===== config.mk =====
export PLATFORM = asap7
export DESIGN_NAME = bus_slave_responder
export DESIGN_NICKNAME = d
export VERILOG_FILES = /design/src/rtl/bus_resp_pkg.sv /design/src/rtl/slave_wait_counter.sv /design/src/rtl/bus_slave_responder.sv
export SDC_FILE = /design/constraint.sdc
export NUM_CORES = 2
export LEC_CHECK = 0
export BUFFER_PORTS_ARGS = -buffer_cell BUFx3_ASAP7_75t_R
export CAP_MARGIN = 20
export CORE_ASPECT_RATIO = 0.5
export CORE_UTILIZATION = 45
export CORNER = TC
export DETAILED_ROUTE_END_ITERATION = 10
export GPL_ROUTABILITY_DRIVEN = 0
export MAX_ROUTING_LAYER = M5
export PLACE_DENSITY = 0.74
export SYNTH_ARGS = -nofsm -noshare
export SYNTH_HDL_FRONTEND = slang
export SYNTH_HIERARCHICAL = 1
export SYNTH_MINIMUM_KEEP_SIZE = 0
export SYNTH_SLANG_ARGS = --single-unit

===== constraint.sdc =====
# times in ps, capacitances in fF
create_clock -name clk -period 305 [get_ports clk]
set_input_delay 15.25 -clock clk [delete_from_list [all_inputs] [get_ports clk]]
set_output_delay 15.25 -clock clk [all_outputs]
set_load 10 [all_outputs]

===== src/rtl/bus_resp_pkg.sv =====
// ---------------------------------------------------------------------------
// bus_resp_pkg
//   Shared definitions for the shared-bus slave responder and its controller:
//   response codes, read/write encoding, responder state encoding and the
//   width of the wait-state counter.
// ---------------------------------------------------------------------------
package bus_resp_pkg;

    typedef enum logic [1:0] {
        RESP_OKAY  = 2'b00,
        RESP_ERROR = 2'b01,
        RESP_RETRY = 2'b10,
        RESP_SPLIT = 2'b11
    } resp_e;

    localparam logic RW_WRITE = 1'b1;
    localparam logic RW_READ  = 1'b0;

    localparam int WAIT_CNT_W = 4;

    typedef enum logic [2:0] {
        ST_IDLE,
        ST_WAIT,
        ST_DONE,
        ST_ERR1,
        ST_ERR2,
        ST_RTY1,
        ST_RTY2
    } rsp_state_e;

    // ready is low only in the first cycle of a response and while waiting.
    function automatic logic state_ready(rsp_state_e st);
        return !(st == ST_WAIT || st == ST_ERR1 || st == ST_RTY1);
    endfunction

endpackage


===== src/rtl/slave_wait_counter.sv =====
// ---------------------------------------------------------------------------
// slave_wait_counter
//   Loadable down-counter that paces wait states of a legal access.
//   Ports:
//     clk, rst   clock, synchronous active-high reset (clears to 0)
//     load       load the counter with value (wins over dec)
//     value      load value
//     dec        decrement by one; saturates at 0
//     zero       counter currently equals 0
// ---------------------------------------------------------------------------
module slave_wait_counter
    import bus_resp_pkg::*;
(
    input  logic                  clk,
    input  logic                  rst,
    input  logic                  load,
    input  logic [WAIT_CNT_W-1:0] value,
    input  logic                  dec,
    output logic                  zero
);

    logic [WAIT_CNT_W-1:0] cnt_q, cnt_d;

    always_comb begin
        cnt_d = cnt_q;
        if (load) begin
            cnt_d = value;
        end else if (dec && cnt_q != '0) begin
            cnt_d = cnt_q - 1'b1;
        end
    end

    always_ff @(posedge clk) begin
        if (rst) begin
            cnt_q <= '0;
        end else begin
            cnt_q <= cnt_d;
        end
    end

    assign zero = (cnt_q == '0);

endmodule


===== src/rtl/bus_slave_responder.sv =====
// ---------------------------------------------------------------------------
// bus_slave_responder
//   Slave-side responder for the two-master shared bus. Decodes selected
//   accesses to a local word memory, inserts WAIT_CYCLES wait states and
//   produces two-cycle ERROR (out of range) or RETRY/SPLIT (hold) responses.
//   Optional feature: define SLAVE_SPLIT_EN to answer held accesses with
//   SPLIT and pulse split once the slave becomes available again; without it
//   held accesses get RETRY and split is tied low.
//   Ports:
//     clk, rst      clock, synchronous active-high reset
//     sel           access request, sampled in IDLE/DONE only
//     read_write    1 = write, 0 = read (sampled with sel)
//     addr, wdata   word address and write data (sampled with sel)
//     hold          slave temporarily unavailable
//     rdata         read data, valid in the DONE cycle of a read
//     ready         transfer complete / slave idle
//     response      OKAY / ERROR / RETRY / SPLIT
//     split         one-cycle pulse: split transfer may be re-arbitrated
// ---------------------------------------------------------------------------
module bus_slave_responder
    import bus_resp_pkg::*;
#(
    parameter int AW          = 8,
    parameter int DW          = 32,
    parameter int DEPTH       = 64,
    parameter int WAIT_CYCLES = 2
) (
    input  logic          clk,
    input  logic          rst,
    input  logic          sel,
    input  logic          read_write,
    input  logic [AW-1:0] addr,
    input  logic [DW-1:0] wdata,
    input  logic          hold,
    output logic [DW-1:0] rdata,
    output logic          ready,
    output logic [1:0]    response,
    output logic          split
);

    localparam int IDX_W = (DEPTH > 1) ? $clog2(DEPTH) : 1;
    localparam logic [AW:0] DEPTH_C = (AW + 1)'(DEPTH);
    localparam logic [WAIT_CNT_W-1:0] WAIT_LOAD = WAIT_CNT_W'(WAIT_CYCLES - 1);
`ifdef SLAVE_SPLIT_EN
    localparam resp_e RTY_RESP = RESP_SPLIT;
`else
    localparam resp_e RTY_RESP = RESP_RETRY;
`endif

    logic [DW-1:0] mem_q [DEPTH];

    rsp_state_e    state_q, state_d;
    logic [IDX_W-1:0] idx_q, idx_d;
    logic          rw_q, rw_d;
    logic [DW-1:0] wdata_q, wdata_d;
    logic [DW-1:0] rdata_q, rdata_d;
    logic          ready_q, ready_d;
    logic [1:0]    response_q, response_d;

    logic             in_range;
    logic             cnt_load, cnt_dec, cnt_zero;
    logic             commit;
    logic [IDX_W-1:0] c_idx;
    logic             c_rw;
    logic [DW-1:0]    c_wdata;
    logic             mem_we;

    assign in_range = ({1'b0, addr} < DEPTH_C);

    slave_wait_counter u_wait_cnt (
        .clk   (clk),
        .rst   (rst),
        .load  (cnt_load),
        .value (WAIT_LOAD),
        .dec   (cnt_dec),
        .zero  (cnt_zero)
    );

    always_comb begin
        state_d  = state_q;
        idx_d    = idx_q;
        rw_d     = rw_q;
        wdata_d  = wdata_q;
        rdata_d  = rdata_q;
        cnt_load = 1'b0;
        cnt_dec  = 1'b0;
        commit   = 1'b0;
        // Commit uses the captured access unless it completes straight from
        // the sample cycle (zero wait states), where the live inputs apply.
        c_idx    = idx_q;
        c_rw     = rw_q;
        c_wdata  = wdata_q;

        case (state_q)
            ST_IDLE, ST_DONE: begin
                if (sel) begin
                    idx_d   = addr[IDX_W-1:0];
                    rw_d    = read_write;
                    wdata_d = wdata;
                    if (!in_range) begin
                        state_d = ST_ERR1;
                    end else if (hold) begin
                        state_d = ST_RTY1;
                    end else if (WAIT_CYCLES == 0) begin
                        state_d = ST_DONE;
                        commit  = 1'b1;
                        c_idx   = addr[IDX_W-1:0];
                        c_rw    = read_write;
                        c_wdata = wdata;
                    end else begin
                        state_d  = ST_WAIT;
                        cnt_load = 1'b1;
                    end
                end else begin
                    state_d = ST_IDLE;
                end
            end
            ST_WAIT: begin
                if (cnt_zero) begin
                    state_d = ST_DONE;
                    commit  = 1'b1;
                end else begin
                    cnt_dec = 1'b1;
                end
            end
            ST_ERR1: state_d = ST_ERR2;
            ST_ERR2: state_d = ST_IDLE;
            ST_RTY1: state_d = ST_RTY2;
            ST_RTY2: state_d = ST_IDLE;
            default: state_d = ST_IDLE;
        endcase

        // Read data is captured on the edge entering DONE; writes leave it.
        if (commit && c_rw == RW_READ) begin
            rdata_d = mem_q[c_idx];
        end

        ready_d = state_ready(state_d);
        case (state_d)
            ST_ERR1, ST_ERR2: response_d = RESP_ERROR;
            ST_RTY1, ST_RTY2: response_d = RTY_RESP;
            default:          response_d = RESP_OKAY;
        endcase
    end

    // A reset edge that coincides with a commit discards the access.
    assign mem_we = commit && (c_rw == RW_WRITE) && !rst;

    always_ff @(posedge clk) begin
        if (mem_we) begin
            mem_q[c_idx] <= c_wdata;
        end
    end

`ifdef SLAVE_SPLIT_EN
    logic split_q, split_d;
    logic split_pend_q, split_pend_d;

    // Pulse once when the slave frees up. A SPLIT finishing while a pulse is
    // already pending folds into that same pulse.
    always_comb begin
        split_d      = split_pend_q && !hold;
        split_pend_d = split_pend_q && hold;
        if (state_q == ST_RTY2 && !split_pend_q) begin
            split_pend_d = 1'b1;
        end
    end

    assign split = split_q;
`else
    assign split = 1'b0;
`endif

    always_ff @(posedge clk) begin
        if (rst) begin
            state_q      <= ST_IDLE;
            idx_q        <= '0;
            rw_q         <= RW_READ;
            wdata_q      <= '0;
            rdata_q      <= '0;
            ready_q      <= 1'b1;
            response_q   <= RESP_OKAY;
`ifdef SLAVE_SPLIT_EN
            split_q      <= 1'b0;
            split_pend_q <= 1'b0;
`endif
        end else begin
            state_q      <= state_d;
            idx_q        <= idx_d;
            rw_q         <= rw_d;
            wdata_q      <= wdata_d;
            rdata_q      <= rdata_d;
            ready_q      <= ready_d;
            response_q   <= response_d;
`ifdef SLAVE_SPLIT_EN
            split_q      <= split_d;
            split_pend_q <= split_pend_d;
`endif
        end
    end

    assign rdata    = rdata_q;
    assign ready    = ready_q;
    assign response = response_q;

endmodule


==> flow_summary.toml <==
[drt]
vias = 117000
remaining_drc_errors = 0
wirelength_mm = 49.3
avgViaCountPerCell = 9.95
postRouteAntennaNets = 0
wire_per_inst_um = 4.21
drt_iter0_markers = 3046
firstDrtPassIters = 5

[place]
dp_hpwl_mm = 33.9
portBuffers = 79
place_ws_ps = -91.6
placed_area_um2 = 1530

[timing]
setup_viol = 2109
maxSlewViolCount = 0
tightest_slew_ps = 266
fin_crit_sh = 1.37
final.setup_skew_ps = 16.1
fin_crit_ps = 418
setup_tns_ps = -118267
layout_setup_ws_ps = -113
rsz0062_at_grt = "true"
maxSlewHeadroom = 0.170
hold_viol = 0
fmax_mhz = 2390

[global_routing]
grt_use_m4 = 0.0643
grt_pass1_vias = 95800
grt_max_degree = 66
grt-busiest-layer = "M2"
grt_pass1_wl_mm = 67.6
grt_use_m3 = 0.320
grt_overflow_total = 0
grt_use_m2 = 0.392
grt_usage = 0.211

[floorplan]
die-area_um2 = 3470
io_pins = 81
die_x_um = 82.3
dieHeight_um = 42.1
core_area_um2 = 3210
start_util = 0.452
rows = 148

[clocking]
numCtsBuffers = 103
cts_root_buffer = "BUFx16f"
cts_buffer_depth = 3
clock_latency_ps = 111
cts.sinks = 2129
clkSlewWorstSetupHoldPaths_ps = 18
htree_levels = 3
cts_tree = "built"

[setup_path]
worst_setup_path_end_kind = "flop"
cp-start-kind = "flop"
path_max_fanout = 35
worstSetupPathType = "flop to flop"
arrival_ps = 514
crit_required_ps = 401

[flow_run]
maxCapViolCount = 0

[pwr]
p_leak_uw = 1.83
p_total_uw = 19200
ir_drop_v = 0.00664
p_per_area_nw_per_um2 = 11700

[logic_synthesis]
synth_area_leaders = "DFFHQNx1, AOI21x1, AND3x1, BUFx2, OAI22x1"
yosysTopAreaCellShare = 0.428
synth.most_common_cell = "DFFHQNx1"
yosysTopAreaCell = "DFFHQNx1"
synthFlopType = "DFFHQNx1"
synthCells = 10500
synth-async-reset-ratio = 0
ys_seq_area_frac = 0.428
synth.avg_cell_area_um2 = 0.138
ys_warn_count = 33
synthesis.area_um2 = 1450
synth_commonest_cells = "DFFHQNx1, AOI21x1, AND3x1"
ys_types = 49
ys_ff_latch = 2129

[final_layout]
design_area_um2 = 1640
synthToLayoutAreaGrowth_pct = 13.3
final_nets = 11200
diodes = 0
nFillCells = 14200
utilization = 0.512
layout-drive-gt1-share = 0.295

[run_status]
status = "finished with violations"
violations = "setup timing"

[min_path]
hold_class = "primary input to flop"
[per-stage QoR]
stage | cells | hold slack [ps]
floorplan | 10500 | 27.6
global placement | 11100 | 43.7
detailed placement | 11100 | 44.1
CTS | 11600 | 0.0162
global route | 11700 | 10.0
finish | 11700 | 17.9
[flip-flops by register name (all words and copies together) (netlist names)]
name,flops
c_idx,6
c_rw,1
c_wdata,32
mem_q,2048
rdata,32
ready,1
response,2
state_q,3
u_wait_cnt/cnt_q,4
[worst max-delay path, cell delays in order, from the launching register on]
cell      delay (ps)
DFFHQNx3          88
BUFx12f           31
BUFx10            28
BUFx6f            44
OA211x2           32
OA21x2            28
OA31x2            28
OR4x1             53
OA31x2            31
[final timing paths]
kind                            slack (ps)  depth (start not counted)       endpoint          start
worst min-delay path                    18                          7    c_wdata[20]      wdata[20]
worst min register to register          51                          1  mem_q[42][12]  mem_q[42][12]
worst max-delay path                  -113                          8      rdata[14]       c_idx[1]
worst max register to register        -113                          8      rdata[14]       c_idx[1]
[routing by layer]
metal / routed length [µm] / up-vias
M2: 15500 / 64400
M4: 10200 / 1007
M5: 981 / 0
M1: - / 38400
M7: 0 / -
M3: 22700 / 12800
M6: 0 / 0
[area by class of cell]
type	instances	area, µm²	area share
multi-input combinational	6715	721	0.439
timing repair inverter	2	0.204	0.000124
tap	521	15.2	0.00925
inverter	385	17.3	0.0105
tie	5	0.219	0.000133
timing repair buffer	1765	206	0.125
clock inverter	33	3.53	0.00215
clock buffer	160	57.6	0.0351
sequential	2129	621	0.378
[power breakdown]
| part | internal [µW] | total (µW) | switching (µW) | leakage [µW] |
|---|---|---|---|---|
| Clock | 4270 | 7340 | 3060 | 0.0963 |
| Sequential | 8530 | 8740 | 213 | 0.455 |
| Combinational | 1370 | 3120 | 1750 | 1.28 |
[repair_timing]
action,CTS,global route
hold endpoints to repair,51,0
hold buffers,219,0
pin swaps,57,81
gates resized for setup,233,145
cloned,22,21
setup buffers,58,65
setup endpoints to repair,2080,2117
[cell usage in the layout (no fill, tap or decap), drive strengths merged, types with 228 or more instances in the layout]
cell type / netlist / routed
OA211: 228 / 228
OR3: 242 / 242
AND3: 1816 / 1816
NAND2: 360 / 361
AOI21: 2022 / 2022
BUF: 1247 / 1925
DFFHQN: 2129 / 2129
INV: 385 / 418
OAI22: 293 / 293
AO21: 236 / 236
AND2: 448 / 448
[kinds of logic (layout without fill, tap and decap cells)]
group,after synthesis,in the layout,share of synthesized area
other,2,5,0.0000603
flip-flops,2129,2129,0.428
AND/OR/NAND/NOR,3190,3192,0.195
buffers and inverters,1632,2345,0.0772
AO/OA/AOI/OAI,3523,3523,0.299
Note: power is estimated with default switching activity, not from simulation.
